[src/rtl/rca_wb_sequencer.sv]
// rca_wb_sequencer: buffers RCA multi-result writebacks and serialises them onto one register-file write port
module rca_wb_sequencer #(
   parameter int NUM_WRITE_PORTS = 5,
   parameter int XLEN = 32,
   parameter int ID_W = 3,
   parameter int FIFO_DEPTH = 2
) (
   input  logic                         clk,
   input  logic                         rst,
   input  logic                         wb_done,
   input  logic [ID_W-1:0]              wb_id,
   input  logic [NUM_WRITE_PORTS*XLEN-1:0] wb_rd,
   input  logic [NUM_WRITE_PORTS*5-1:0] wb_rd_addr,
   output logic                         wb_ready,
   input  logic                         rf_grant,
   output logic                         rf_we,
   output logic [4:0]                   rf_waddr,
   output logic [XLEN-1:0]              rf_wdata,
   output logic [ID_W-1:0]              rf_id,
   output logic                         retire_valid,
   output logic [ID_W-1:0]              retire_id,
   output logic                         overflow_err
);
   localparam int AW = $clog2(FIFO_DEPTH);
   localparam int CW = AW + 1;
   localparam int PW = $clog2(NUM_WRITE_PORTS + 1);
   typedef enum logic {IDLE, WRITE} state_t;
   state_t state, state_nxt;
   logic [ID_W-1:0] mem_id [FIFO_DEPTH];
   logic [NUM_WRITE_PORTS*XLEN-1:0] mem_rd [FIFO_DEPTH];
   logic [NUM_WRITE_PORTS*5-1:0] mem_addr [FIFO_DEPTH];
   logic [AW-1:0] wr_ptr, rd_ptr;
   logic [CW-1:0] count, count_nxt;
   logic [PW-1:0] p, p_nxt, q;
   logic [ID_W-1:0] head_id;
   logic [NUM_WRITE_PORTS*XLEN-1:0] head_rd;
   logic [NUM_WRITE_PORTS*5-1:0] head_addr;
   logic found, more, push, pop, full, w;
   assign full = count == CW'(FIFO_DEPTH);
   assign wb_ready = !full;
   assign push = wb_done && !full;
   assign head_id = mem_id[rd_ptr];
   assign head_rd = mem_rd[rd_ptr];
   assign head_addr = mem_addr[rd_ptr];
   // find the first nonzero destination at or after p, and whether another follows it
   always_comb begin
      found = 1'b0;
      more = 1'b0;
      q = '0;
      for (int i = 0; i < NUM_WRITE_PORTS; i++)
         if (i >= int'(p) && head_addr[i*5 +: 5] != 5'd0) begin
            if (found) more = 1'b1;
            else begin
               found = 1'b1;
               q = PW'(i);
            end
         end
   end
   // write-port outputs, pop/retire decision and next state; an entry with no real destination retires unconditionally
   always_comb begin
      w = state == WRITE && found;
      pop = state == WRITE && (!found || (rf_grant && !more));
      rf_we = w;
      rf_waddr = w ? head_addr[int'(q)*5 +: 5] : 5'd0;
      rf_wdata = w ? head_rd[int'(q)*XLEN +: XLEN] : '0;
      rf_id = w ? head_id : '0;
      retire_valid = pop;
      retire_id = pop ? head_id : '0;
      count_nxt = count + CW'(push) - CW'(pop);
      state_nxt = state == IDLE ? (count != '0 ? WRITE : IDLE) : pop ? (count_nxt != '0 ? WRITE : IDLE) : WRITE;
      p_nxt = (state == IDLE || pop) ? '0 : rf_grant ? q + PW'(1) : p;
   end
   // control state, FIFO pointers and sticky overflow flag
   always_ff @(posedge clk or posedge rst) begin
      if (rst) begin
         state <= IDLE;
         p <= '0;
         count <= '0;
         wr_ptr <= '0;
         rd_ptr <= '0;
         overflow_err <= 1'b0;
      end else begin
         state <= state_nxt;
         p <= p_nxt;
         count <= count_nxt;
         wr_ptr <= wr_ptr + AW'(push);
         rd_ptr <= rd_ptr + AW'(pop);
         if (wb_done && full) overflow_err <= 1'b1;
      end
   end
   // writeback storage at the FIFO tail
   always_ff @(posedge clk) begin
      if (push) begin
         mem_id[wr_ptr] <= wb_id;
         mem_rd[wr_ptr] <= wb_rd;
         mem_addr[wr_ptr] <= wb_rd_addr;
      end
   end
endmodule

[config.mk]
export PLATFORM = asap7
export DESIGN_NAME = rca_wb_sequencer
export DESIGN_NICKNAME = d
export VERILOG_FILES = /design/src/rtl/rca_wb_sequencer.sv
export SDC_FILE = /design/constraint.sdc
export NUM_CORES = 1
export LEC_CHECK = 0
export BUFFER_PORTS_ARGS = -buffer_cell BUFx2_ASAP7_75t_R
export CORE_MARGIN = 2
export CORE_UTILIZATION = 40
export CORNER = TC
export CTS_BUF_LIST = BUFx8_ASAP7_75t_R
export DETAILED_ROUTE_END_ITERATION = 6
export PLACE_DENSITY = 0.71
export SYNTH_ARGS = -nofsm -noshare
export SYNTH_HDL_FRONTEND = slang
export SYNTH_SLANG_ARGS = --single-unit
[constraint.sdc]
# times in ps, capacitances in fF
create_clock -name clk -period 590 [get_ports clk]
set_clock_uncertainty 5 [all_clocks]
set_input_delay 118 -clock clk [delete_from_list [all_inputs] [get_ports clk]]
set_output_delay 118 -clock clk [all_outputs]
set_load 2 [all_outputs]
[asap7_excerpts/config.mk]
# From asap7/config.mk (excerpt)
# A value set with ?= is a default, which the design's own settings replace.
export DONT_USE_CELLS          = *x1p*_ASAP7* *xp*_ASAP7*
export DONT_USE_CELLS          += SDF* ICG*
export IO_PLACER_H             ?= M4
export IO_PLACER_V             ?= M5
export PLACE_DENSITY ?= 0.60
export MIN_ROUTING_LAYER       ?= M2
export MIN_CLK_ROUTING_LAYER   ?= M4
export MAX_ROUTING_LAYER       ?= M7
[asap7_excerpts/tech.lef]
# From asap7/lef/asap7_tech_1x_201209.lef (excerpt)
LAYER M2
  TYPE ROUTING ;
  DIRECTION HORIZONTAL ;
  WIDTH 0.018 ;
  PITCH 0.045 0.036 ;
END M2
LAYER M3
  TYPE ROUTING ;
  DIRECTION VERTICAL ;
  PITCH 0.036 ;
  WIDTH 0.018 ;
END M3
LAYER M4
  TYPE ROUTING ;
  DIRECTION HORIZONTAL ;
  PITCH 0.048 ;
  WIDTH 0.024 ;
END M4
LAYER M5
  TYPE ROUTING ;
  DIRECTION VERTICAL ;
  PITCH 0.048 ;
  WIDTH 0.024 ;
END M5
LAYER M6
  TYPE ROUTING ;
  DIRECTION HORIZONTAL ;
  PITCH 0.064 ;
  WIDTH 0.032 ;
END M6
LAYER M7
  TYPE ROUTING ;
  DIRECTION VERTICAL ;
  PITCH 0.064 ;
  WIDTH 0.032 ;
  TYPE ROUTING ;
  DIRECTION VERTICAL ;
END M7
# From asap7/lef/asap7sc7p5t_28_R_1x_220121a.lef (excerpt)
SITE asap7sc7p5t
  CLASS CORE ;
  SIZE 0.054 BY 0.270 ;
END asap7sc7p5t
[asap7_excerpts/setRC.tcl]
# From asap7/setRC.tcl (excerpt)
# Resistance in kohm and capacitance in fF, per um of wire. Final timing uses extracted values instead.
set_layer_rc -layer M2 -resistance 4.62311E-02 -capacitance 1.84542E-01
set_layer_rc -layer M3 -resistance 3.63251E-02 -capacitance 1.53955E-01
set_layer_rc -layer M4 -resistance 2.03083E-02 -capacitance 1.89434E-01
set_layer_rc -layer M5 -resistance 1.93005E-02 -capacitance 1.71593E-01
set_layer_rc -layer M6 -resistance 1.18619E-02 -capacitance 1.76146E-01
set_layer_rc -layer M7 -resistance 1.25311E-02 -capacitance 1.47030E-01
set_wire_rc -signal -resistance 3.23151E-02 -capacitance 1.73323E-01
set_wire_rc -clock -resistance 5.13971E-02 -capacitance 1.44549E-01
[asap7_excerpts/cells.lib]
/* Excerpt of the cell library that the flow read, with its values unchanged. It holds, for a
   selection of cell families, the type with the most instances after synthesis of the first run.
   Some cells of the worst setup path after synthesis of the first run are included. Delay tables
   are given for some arcs of that path. Where several tables fit an arc's edges, the slowest sets
   its delay; tables that set no delay on this path are left out. The other tables are samples, cut
   to their first index points. All files have the units and conditions of the first. Everything
   else is left out. */
/* asap7/lib/NLDM/asap7sc7p5t_AO_RVT_TT_nldm_211120.lib.gz */
library (asap7sc7p5t_AO_RVT_TT_nldm_211120) {
  delay_model : table_lookup;
  capacitive_load_unit (1,ff);
  leakage_power_unit : "1pW";
  time_unit : "1ps";
  voltage_unit : "1V";
  nom_temperature : 25;
  nom_voltage : 0.7;
  operating_conditions (PVT_0P7V_25C) {
    process : 1;
    temperature : 25;
    voltage : 0.7;
  }
  lu_table_template (delay_template_7x7_x1) {
    variable_1 : input_net_transition;
    variable_2 : total_output_net_capacitance;
  }
  power_lut_template (power_template_7x7_x1) {
    variable_1 : input_transition_time;
    variable_2 : total_output_net_capacitance;
  }
  cell (AO21x1_ASAP7_75t_R) {
    area : 0.08748;
    leakage_power () {
      value : 121.333;
    }
    pin (Y) {
      direction : output;
      function : "(A1 * A2) + (B)";
      max_capacitance : 46.08;
      internal_power () {
        related_pin : "B";
        when : "(!A1 * !A2)";
        rise_power (power_template_7x7_x1) {
          index_1 ("5, 10, 20");
          index_2 ("0.72, 1.44, 2.88");
          values ( \
            "0.101072, 0.105126, 0.108445", \
            "0.096912, 0.100737, 0.104178", \
            "0.092836, 0.0960597, 0.100402" \
          );
        }
      }
    }
    pin (A1) {
      direction : input;
      capacitance : 0.556025;
    }
    pin (A2) {
      direction : input;
      capacitance : 0.57002;
    }
    pin (B) {
      direction : input;
      capacitance : 0.570737;
    }
  }
  cell (AO21x2_ASAP7_75t_R) {
    area : 0.10206;
    pin (Y) {
      direction : output;
      function : "(A1 * A2) + (B)";
      max_capacitance : 92.16;
      timing () {
        related_pin : "A1";
        timing_sense : positive_unate;
        timing_type : combinational;
        cell_fall (delay_template_7x7_x1) {
          index_1 ("5, 10, 20, 40, 80, 160, 320");
          index_2 ("1.44, 2.88, 5.76, 11.52, 23.04, 46.08, 92.16");
          values ( \
            "24.2869, 27.7812, 33.5188, 43.5906, 62.6349, 100.13, 174.899", \
            "25.6917, 29.1681, 34.9186, 45.0047, 64.0458, 101.542, 176.311", \
            "28.9825, 32.4551, 38.2093, 48.3022, 67.3462, 104.846, 179.63", \
            "35.1656, 38.66, 44.4161, 54.5548, 73.5718, 111.081, 185.851", \
            "44.5791, 48.2551, 54.2084, 64.4383, 83.5897, 121.102, 195.862", \
            "57.4978, 61.4716, 67.5228, 78.0676, 97.2472, 134.912, 209.729", \
            "75.2702, 79.7476, 86.4822, 97.1886, 116.34, 153.848, 228.79" \
          );
        }
      }
    }
    pin (A1) {
      direction : input;
      capacitance : 0.556339;
    }
    pin (A2) {
      direction : input;
      capacitance : 0.5718;
    }
    pin (B) {
      direction : input;
      capacitance : 0.572446;
    }
  }
}
/* asap7/lib/NLDM/asap7sc7p5t_INVBUF_RVT_TT_nldm_220122.lib.gz */
library (asap7sc7p5t_INVBUF_RVT_TT_nldm_211120) {
  cell (INVx1_ASAP7_75t_R) {
    area : 0.04374;
    leakage_power () {
      value : 51.1588;
    }
    pin (Y) {
      direction : output;
      function : "!A";
      max_capacitance : 46.08;
    }
    pin (A) {
      direction : input;
      capacitance : 0.619928;
    }
  }
}
/* asap7/lib/NLDM/asap7sc7p5t_OA_RVT_TT_nldm_211120.lib.gz */
library (asap7sc7p5t_OA_RVT_TT_nldm_211120) {
  lu_table_template (delay_template_7x7_x1) {
    variable_1 : input_net_transition;
    variable_2 : total_output_net_capacitance;
  }
  cell (OA21x2_ASAP7_75t_R) {
    area : 0.10206;
    pin (Y) {
      direction : output;
      function : "(A1 * B) + (A2 * B)";
      max_capacitance : 92.16;
      timing () {
        related_pin : "B";
        timing_sense : positive_unate;
        timing_type : combinational;
        when : "(A1 * !A2)";
        cell_fall (delay_template_7x7_x1) {
          index_1 ("5, 10, 20, 40, 80, 160, 320");
          index_2 ("1.44, 2.88, 5.76, 11.52, 23.04, 46.08, 92.16");
          values ( \
            "16.9089, 19.8966, 25.0504, 34.6623, 53.4749, 90.9577, 165.795", \
            "18.7101, 21.695, 26.8477, 36.534, 55.3382, 92.8392, 167.642", \
            "22.3075, 25.2924, 30.4652, 40.0904, 58.9273, 96.4172, 171.268", \
            "28.3945, 31.4929, 36.7573, 46.3906, 65.257, 102.726, 177.593", \
            "36.7889, 40.1235, 45.6043, 55.4034, 74.2957, 111.751, 186.578", \
            "48.1863, 51.918, 57.7729, 67.7989, 86.6876, 124.128, 198.964", \
            "63.6884, 67.9923, 74.4557, 84.8882, 103.901, 141.344, 216.153" \
          );
        }
      }
    }
    pin (A1) {
      direction : input;
      capacitance : 0.554684;
    }
    pin (A2) {
      direction : input;
      capacitance : 0.584891;
    }
    pin (B) {
      direction : input;
      capacitance : 0.572654;
    }
  }
}
/* asap7/lib/NLDM/asap7sc7p5t_SEQ_RVT_TT_nldm_220123.lib */
library (asap7sc7p5t_SEQ_RVT_TT_nldm_220123) {
  power_lut_template (passive_power_template_7x1) {
    variable_1 : input_transition_time;
  }
  cell (DFFHQNx1_ASAP7_75t_R) {
    area : 0.2916;
    leakage_power () {
      value : 229.737;
    }
    pin (QN) {
      direction : output;
      function : "IQN";
      max_capacitance : 46.08;
    }
    pin (CLK) {
      direction : input;
      capacitance : 0.474736;
      internal_power () {
        when : "(!D * !QN)";
        fall_power (passive_power_template_7x1) {
          index_1 ("5, 10");
          values ( \
            "0.573837, 0.570405" \
          );
        }
      }
    }
    pin (D) {
      direction : input;
      capacitance : 0.558822;
    }
    ff (IQN,IQNN) {
      clocked_on : "CLK";
      next_state : "!D";
    }
  }
}
/* asap7/lib/NLDM/asap7sc7p5t_SIMPLE_RVT_TT_nldm_211120.lib.gz */
library (asap7sc7p5t_SIMPLE_RVT_TT_nldm_211120) {
  lu_table_template (delay_template_7x7_x1) {
    variable_1 : input_net_transition;
    variable_2 : total_output_net_capacitance;
  }
  cell (NOR2x1_ASAP7_75t_R) {
    area : 0.08748;
    leakage_power () {
      value : 82.0628;
    }
    pin (Y) {
      direction : output;
      function : "(!A * !B)";
      max_capacitance : 46.08;
    }
    pin (A) {
      direction : input;
      capacitance : 1.00136;
    }
    pin (B) {
      direction : input;
      capacitance : 1.01718;
    }
  }
  cell (OR3x1_ASAP7_75t_R) {
    area : 0.08748;
    pin (Y) {
      direction : output;
      function : "(A) + (B) + (C)";
      max_capacitance : 46.08;
      timing () {
        related_pin : "C";
        timing_sense : positive_unate;
        timing_type : combinational;
        cell_fall (delay_template_7x7_x1) {
          index_1 ("5, 10, 20, 40, 80, 160, 320");
          index_2 ("0.72, 1.44, 2.88, 5.76, 11.52, 23.04, 46.08");
          values ( \
            "27.9606, 31.5357, 37.4773, 47.77, 66.8839, 104.335, 178.991", \
            "29.074, 32.6708, 38.621, 48.8835, 68.0187, 105.477, 180.134", \
            "31.1625, 34.7543, 40.6799, 50.9759, 70.111, 107.56, 182.219", \
            "34.8504, 38.4776, 44.4442, 54.7112, 73.8859, 111.315, 185.969", \
            "40.131, 43.9123, 50.0861, 60.5315, 79.814, 117.305, 191.944", \
            "47.9471, 51.9898, 58.5046, 69.3361, 88.8213, 126.511, 201.259", \
            "60.1479, 64.6324, 71.6151, 82.9485, 102.859, 140.383, 215.225" \
          );
        }
      }
    }
    pin (A) {
      direction : input;
      capacitance : 0.591509;
    }
    pin (B) {
      direction : input;
      capacitance : 0.553062;
    }
    pin (C) {
      direction : input;
      capacitance : 0.553348;
    }
  }
}
# Cells and area after synthesis of the first run, for the excerpt's cell types

Instances and area:

| cell type                     | count | total area (um2) |
|---|---|---|
| AO21x1                        | 388   | 33.942 |
| DFFHQNx1                      | 376   | 109.642 |
| NOR2x1                        | 242   | 21.170 |
| INVx1                         | 161   | 7.042 |
| OR3x1                         | 72    | 6.299 |
| OA21x2                        | 20    | 2.041 |
| AO21x2                        | 2     | 0.204 |
| types not in the excerpt (28) | 768   | 76.589 |
| all cells                     | 2,029 | 256.929 |

# Cell delays on the worst setup path before layout of the first run

OpenSTA, ideal clock, no wires.

Kind: reg-to-output
Launch clock arrival: 0.0 ps

Arcs:

| cell type   | timing arc | edges      | slew at the input (ps) | load capacitance (fF) | cell delay (ps) | output arrival (ps) |
|---|---|---|---|---|---|---|
| DFFASRHQNx1 | CLK->QN    | rise->fall | 0.0                    | 4.09                  | 71.1            | 71.1 |
| BUFx6f      | A->Y       | fall->fall | 45.9                   | 5.69                  | 30.8            | 101.9 |
| AND2x2      | A->Y       | fall->fall | 12.5                   | 0.57                  | 20.7            | 122.7 |
| AO21x2      | B->Y       | fall->fall | 7.4                    | 2.65                  | 28.9            | 151.6 |
| AO21x2      | A1->Y      | fall->fall | 15.4                   | 3.34                  | 31.9            | 183.4 |
| OA21x2      | B->Y       | fall->fall | 17.6                   | 5.32                  | 28.8            | 212.3 |
| OR2x6       | B->Y       | fall->fall | 24.4                   | 3.94                  | 31.9            | 244.1 |
| BUFx12f     | A->Y       | fall->fall | 13.4                   | 5.52                  | 19.2            | 263.4 |
| BUFx6f      | A->Y       | fall->fall | 8.4                    | 3.88                  | 17.9            | 281.3 |
| OA211x2     | B->Y       | fall->fall | 9.1                    | 0.55                  | 34.0            | 315.3 |
| OR3x1       | C->Y       | fall->fall | 12.5                   | 0.41                  | 28.1            | 343.4 |
| AO32x1      | A2->Y      | fall->fall | 10.1                   | 2.00                  | 34.9            | 378.3 |

Data arrival time: 378.3 ps
Required time: 467.0 ps
Setup slack: 88.7 ps

==> results of run 1 <==
-- final cells by class --
type | count | area share, %
multi-input combinational | 1329 | 42.4
sequential | 385 | 38.2
timing repair buffer | 319 | 10.6
tap | 233 | 2.29
tie | 9 | 0.133
clock inverter | 25 | 0.413
clock buffer | 61 | 3.60
inverter | 162 | 2.41
-- per-layer routing --
metal / vias to the layer above / global-route usage [%]
M1: 7239 / -
M2: 10244 / 19.9
M3: 1310 / 17.4
M4: 250 / 3.55
M5: 2 / 3.90
M6: 0 / 0
M7: - / 0
-- stage by stage --
stage	cells	worst slack, ps	utilization (%)	setup TNS [ps]
2_1_floorplan	2037	88.7	-	0
3_3_place_gp	2382	22.5	43.0	0
3_5_place_dp	2382	15.2	43.0	0
4_1_cts	2503	-38.7	45.9	-1284
5_1_grt	2523	-67.3	46.7	-2441
6_report	2523	-54.8	46.7	-1854
-- registers in the layout, indices dropped and copies added (netlist names) --
signal,count
count,2
p,3
mem_id,6
mem_rd,320
mem_addr,50
overflow_err,1
wr_ptr,1
state,1
rd_ptr,1
-- cells by family (layout without fill, tap and decap cells) --
| family | after synthesis | after routing | share of synthesized area [%] |
|---|---|---|---|
| flops | 385 | 385 | 44.0 |
| buf+inv | 319 | 567 | 7.55 |
| simple gates | 671 | 676 | 23.0 |
| other cells | 1 | 9 | 0.0170 |
| compound gates | 648 | 648 | 25.1 |
| xor+xnor | 5 | 5 | 0.312 |
-- path summary, 6_finish.rpt --
kind                               from             end  slack [ps]  depth (start not counted)
hold reg to reg            overflow_err    overflow_err          51                          1
max in group asynchronous           rst            p[2]         506                          2
setup / recovery                 rd_ptr    rf_wdata[30]         -55                         15
hold / removal               wb_rd[107]  mem_rd[0][107]          45                          2
min in group asynchronous           rst          rd_ptr          48                          2
setup reg to reg                 rd_ptr        count[1]         122                         16
-- cells in the final DEF, fill, tap and decap left out, drive strengths merged, types with 2 or more instances in the layout --
| cell | n |
|---|---|
| AND2 | 149 |
| OR3 | 72 |
| OR2 | 33 |
| OA211 | 155 |
| AOI211 | 6 |
| AOI21 | 7 |
| AO21 | 390 |
| DFFHQN | 376 |
| OAI21 | 29 |
| AND4 | 7 |
| TIEHI | 9 |
| NOR2 | 244 |
| DFFASRHQN | 9 |
| OA21 | 20 |
| NAND2 | 159 |
| AO32 | 35 |
| BUF | 380 |
| AND3 | 8 |
| INV | 187 |
| AO22 | 2 |
| XNOR2 | 4 |
| AO221 | 3 |
| AND5 | 3 |
-- what timing repair did --
action,CTS,global route
gates resized for setup,71,51
gates cloned,14,8
pin swaps,17,29
setup endpoints to repair,40,41
setup buffers,21,12
-- critical path, cell delays in order (launching register included) --
cell and delay, ps:
DFFASRHQNx1 59, BUFx3 23, BUFx6f 19, BUFx6f 16
AND3x1 23, AO21x1 22, AO21x1 24, BUFx3 23
AO221x2 40, BUFx6f 29, BUFx12f 23, NAND2x1 11
OA211x2 36, OA21x2 25, OR3x1 28, BUFx2 23
==> results summary, run 1 <==
The flow ran to the end, but the final reports show violations. The checks that failed: setup timing. The layout cell share with drive strength beyond 1 is 33.1%. The effective utilization at floorplan came out at 40.5%. The count of synthesis-stage warnings from yosys is 1. The pin slew with the least headroom to its limit came out at 283 ps.

The sum of routed wire segments on M2 came out at 2.45 mm. The highest metal layer carrying signal wires in the routed design is M6. In the synthesized netlist the dominant register cell turns out to be DFFHQNx1. STA puts the critical path data arrival time at 522 ps. The global placer's final weighted congestion came out at 0.561. The worst path setup slack after routing came out at -54.8 ps. STA classifies the critical path endpoint as an output port. Synthesis handed over a netlist of 2029 instances. The total non-filler cell area in the finished layout came out at 296 µm².

The relative max-transition margin is 11.6%. The floorplan step defined a core boundary enclosing 635 µm². The average wire per standard cell is 2.74 µm. The residual overflow from global routing is 0. The post-route clock period utilization came out at 109%. The number of maximum-capacitance violations came out at 0.

The wire length after detailed routing came out at 6.91 mm. The maximum number of pins on one net before global-route repair is 136. The length of routed M4 wiring came out at 915 µm. The worst setup path is launched from a flop.

The number of hold buffers added after CTS was 0. The DRC violation count after routing is 0. The overall die area is 861 µm². The clock net sink count came out at 385. The tree is rooted in a BUFx8. By area the synthesized netlist is led by DFFHQNx1 43%, AO21x1 13%, NOR2x1 8.2%, OA211x2 7.0%, NAND2x1 5.4%. Setup repair after global routing could not meet its margin everywhere. The flop and latch count out of synthesis came out at 385. The first TritonRoute pass finished after 4 iterations. The library cell with the largest summed area after synthesis is DFFHQNx1.

The top-level port count is 239. The area occupied by multi-input gates is 126 µm². The maximum fanout along the worst path came out at 8. Sorting the synthesized cells by how often they occur yields 388 x AO21x1, 376 x DFFHQNx1, 242 x NOR2x1, 161 x INVx1, 159 x NAND2x1. The floorplan has 93 rows. The mapped netlist covers 257 µm². The number of inserted diodes is 0. The sequential standard cell area came out at 113 µm². The insertion delay to the later sink of the worst-skew pair is 89 ps. The highest attainable clock frequency came out at 1.55 GHz. The number of port buffers is 238.

The final number of max-transition violations is 0. The worst hold margin is 45.1 ps. The number of buffers created by CTS is 48.

Yosys instantiated no cell more often than AO21x1. The clock input transition at the sequential cells of the worst setup and hold paths is 17 ps. The area of placed instances came out at 273 µm².

The count of final setup violators is 41. By startpoint and endpoint, the worst setup path is classified as flop to output port. The post-synthesis to final-layout area growth came out at 15.3%. The average footprint of a synthesized cell is 0.127 µm². The TritonCTS clock tree is done. The clock tree buffer depth came out at 3.

The final net count is 2446. The wire length of the first global-routing pass is 9.87 mm. The number of different library cells in the post-synthesis netlist is 35. The final number of hold-violating endpoints is 0. Across every metal layer, demand over resource in global routing totals 9.12%. The die height came out at 29.3 µm. In this run the horizontal extent of the chip is 29.3 µm. The total vias in the final route is 19045. The number of global-route vias before repair came out at 17075.

The tightest min-delay check is of the input pin to flop type. The M3 wirelength from detailed routing came out at 3.09 mm. After the first detailed-routing iteration, the DRC count stood at 499. The detailed-placement wirelength estimate came out at 4.55 mm. The proportion of synthesized flip-flops having asynchronous set or reset is 2.34%.

For the worst setup path, the data required time is 467 ps. The post-synthesis sequential area ratio came out at 44.0%. The layout has 3081 filler cells. The minimum period implied by the final worst setup slack came out at 645 ps. The portion of synthesized cell area occupied by the leading cell type came out at 42.7%. The number of H-tree levels is 2. The number of nets still failing antenna checks after routing came out at 0. The via density per instance came out at 7.55.
Power of run 1 is left out: the tool's default activity adds up to more than one toggle a clock period on the data nets, which glitch-free logic cannot reach.
==> run 2: changes to the inputs <==
--- a/config.mk
+++ b/config.mk
@@ -7,11 +7,12 @@
 export LEC_CHECK = 0
 export BUFFER_PORTS_ARGS = -buffer_cell BUFx2_ASAP7_75t_R
 export CORE_MARGIN = 2
-export CORE_UTILIZATION = 40
+export CORE_UTILIZATION = 60
 export CORNER = TC
 export CTS_BUF_LIST = BUFx8_ASAP7_75t_R
 export DETAILED_ROUTE_END_ITERATION = 6
-export PLACE_DENSITY = 0.71
+export PLACE_DENSITY = 0.83
+export SETUP_SLACK_MARGIN = 15.0
 export SYNTH_ARGS = -nofsm -noshare
 export SYNTH_HDL_FRONTEND = slang
 export SYNTH_SLANG_ARGS = --single-unit
==> run 2 against run 1 <==
The flow finishes with violations (slew limit, setup timing). Die area down 29%. Fmax down 0.11%. Utilization up 22 points. Final cell count down 3.7%. Via count down 0.34%. Critical path depth down 6. Setup slack worse by 0.70 ps. Worst hold slack worse by 0.36 ps. Design area down 2.1%. Global-route usage up 3.2 points. Flip-flop and latch count unchanged. Highest routed layer unchanged.
==> results summary, run 2 (same netlist as run 1, synthesis figures left out) <==
The run finished, with violations left. The checks that failed: slew limit, setup timing. The die outline width came out at 24.7 µm.

The number of placed instances, taps included, is 2302. In this run, the number of DRC markers left after iteration 0 of detailed routing was 501. The data arrival at the endpoint of the critical path is 523 ps. The post-synthesis to final-layout area growth came out at 12.8%. Entering global routing, the biggest net connects 137 pins. The worst register-to-register path begins at rd_ptr. The min-delay analysis places its worst path in the category input pin to asynchronous set/reset pin. The register with the most flip-flops in the layout has 320 of them. Once the floorplan was initialized, standard cells occupied 60.7% of the core. The final net count is 2442. Subtracting the final worst setup slack from the clock period gives 646 ps. The clock tree buffer depth is 3. The worst setup path is of the flop to output port kind. The wire length after detailed routing is 6.51 mm. Once routing completed, OpenROAD measured the worst setup slack at -55.5 ps. The number of H-tree levels is 2.

The relative max-transition margin is -7.61%. The top cell types in the final layout, fill and taps aside, are 385 x AO21x1, 376 x DFFHQNx1, 242 x NOR2x1. The count of nets left with antenna violations once routing finished came out at 0. The cell sitting at the root of the clock tree is a BUFx8. The worst setup path is launched from a flop.

The wire length of the first global-routing pass is 9.70 mm. The number of buffers created by CTS came out at 46. Of the available clock period, the critical path in the final layout requires 109%.

The total vias in the final route is 18980. The final number of max-transition violations came to 86. The setup check on the worst reg-to-reg path leaves a slack of 162 ps. Setup repair after global routing could not meet its margin everywhere. The count of placed standard cells in the final layout, fillers left out is 2429. TritonCTS built the clock tree. The worst path required time is 467 ps. The clock input transition at the sequential cells of the worst setup and hold paths came out at 16 ps. Pin placement for this block handled 239 I/O pins. The DRC violation count after routing came out at 0. The via density per instance is 7.81. The register name with the most flops is mem_rd. Along the worst path, the maximum fanout reaches 126. In this run the critical register-to-register path is captured at count[1].

The clock drives 385 sinks. In the final layout, the registers with the most flip-flops are mem_rd: 320 flops, mem_addr: 50 flops, mem_id: 6 flops. The insertion delay to the later sink of the worst-skew pair came out at 88 ps. The overall die area came out at 610 µm². The count of final setup violators is 37. The number of global-route vias before repair is 17569. The detailed-placement wirelength estimate is 4.30 mm. At the pin with the least slew margin, the transition time is 344 ps. Static timing analysis puts the maximum clock frequency at 1.55 GHz. The total non-filler cell area in the finished layout came out at 290 µm². The residual overflow from global routing is 0. Before antenna repair, the detailed router went through 4 iterations.

The area inside the core boundary is 423 µm². The sum of negative setup slack came out at -1290 ps. The final number of hold-violating endpoints is 0. The die height came out at 24.7 µm. The global placer's final weighted congestion is 0.571.

The minimum setup slack after placement is 26.4 ps. The floorplan has 76 rows. The layout cell share with drive strength beyond 1 came out at 33.0%. The number of maximum-capacitance violations came out at 0.

The fill cell total of the finished layout is 2125. The library cell used most frequently in the layout, excluding fill and tap cells, is AO21x1. The average wire per standard cell came out at 2.68 µm. Buffers placed on the I/O ports in this run total 238. The area of placed instances came out at 271 µm². The overall routing resource usage is 12.4%. The type of element capturing the critical path is an output port.

The number of inserted diodes came out at 0. The number of cells on the worst reg-to-reg path came out at 14.
## run 2: changes by cell type in the layout (fill, tap and decap cells not counted), moves of 3 or more
cell	change
BUFx12f	-4
BUFx16f	-4
BUFx2	-6
BUFx24	-4
BUFx3	+9
BUFx4f	+3
BUFx8	-7
INVx1	-3
OR2x6	+3
## run 2: layout make-up
type	instances	area, µm²	share of cell area [%]
flip-flops and latches	385	113	39.0
repair buffers	315	28.2	9.73
well taps	152	4.43	1.53
inverters	162	7.13	2.46
clock buffers	54	9.45	3.26
clock inverters	21	1.04	0.357
tie cells	9	0.394	0.136
multi-input cells	1331	126	43.5
## run 2: worst max-delay path by stage
| stage | from | end | slack (ps) |
|---|---|---|---|
| 6_report | rd_ptr | rf_wdata[12] | -56 |
| 2_1_floorplan | rd_ptr | rf_wdata[20] | 89 |
| 4_1_cts | rd_ptr | rf_wdata[21] | -30 |
| 3_3_place_gp | rd_ptr | rf_wdata[6] | 31 |
| 3_5_place_dp | rd_ptr | rf_wdata[6] | 26 |
| 5_1_grt | rd_ptr | rf_wdata[22] | -44 |
## run 2: critical path, cell delays in order, from the launching register on
cell         delay, ps
DFFASRHQNx1         69
BUFx3               31
BUFx6f              20
BUFx3               22
BUFx12f             24
NAND2x1             62
OA211x2             37
OR3x1               17
AO32x1              28
BUFx3               23
## run 2: timing repair
item,CTS,global route
setup endpoints to repair,44,43
hold buffers,0,0
resized for setup,101,18
pin swaps,40,29
setup buffers,31,7
gates cloned,16,0
## run 2: stage by stage
| stage | utilization, % | hold slack (ps) |
|---|---|---|
| finish | 68.5 | 44.8 |
| global route | 68.5 | 41.2 |
| CTS | 68.2 | 40.8 |
| detailed placement | 63.9 | 52.1 |
| global placement | 63.9 | 51.8 |
| floorplan | - | 48.8 |
## run 2: routing by layer
metal	GRT usage [%]	vias up	wire [µm]
M1	-	7223	-
M2	25.9	10078	2090
M3	25.1	1413	3120
M4	5.15	262	908
M5	4.33	4	373
M6	0	0	10
M7	0	-	0
Power of run 2 is left out for the same reason.
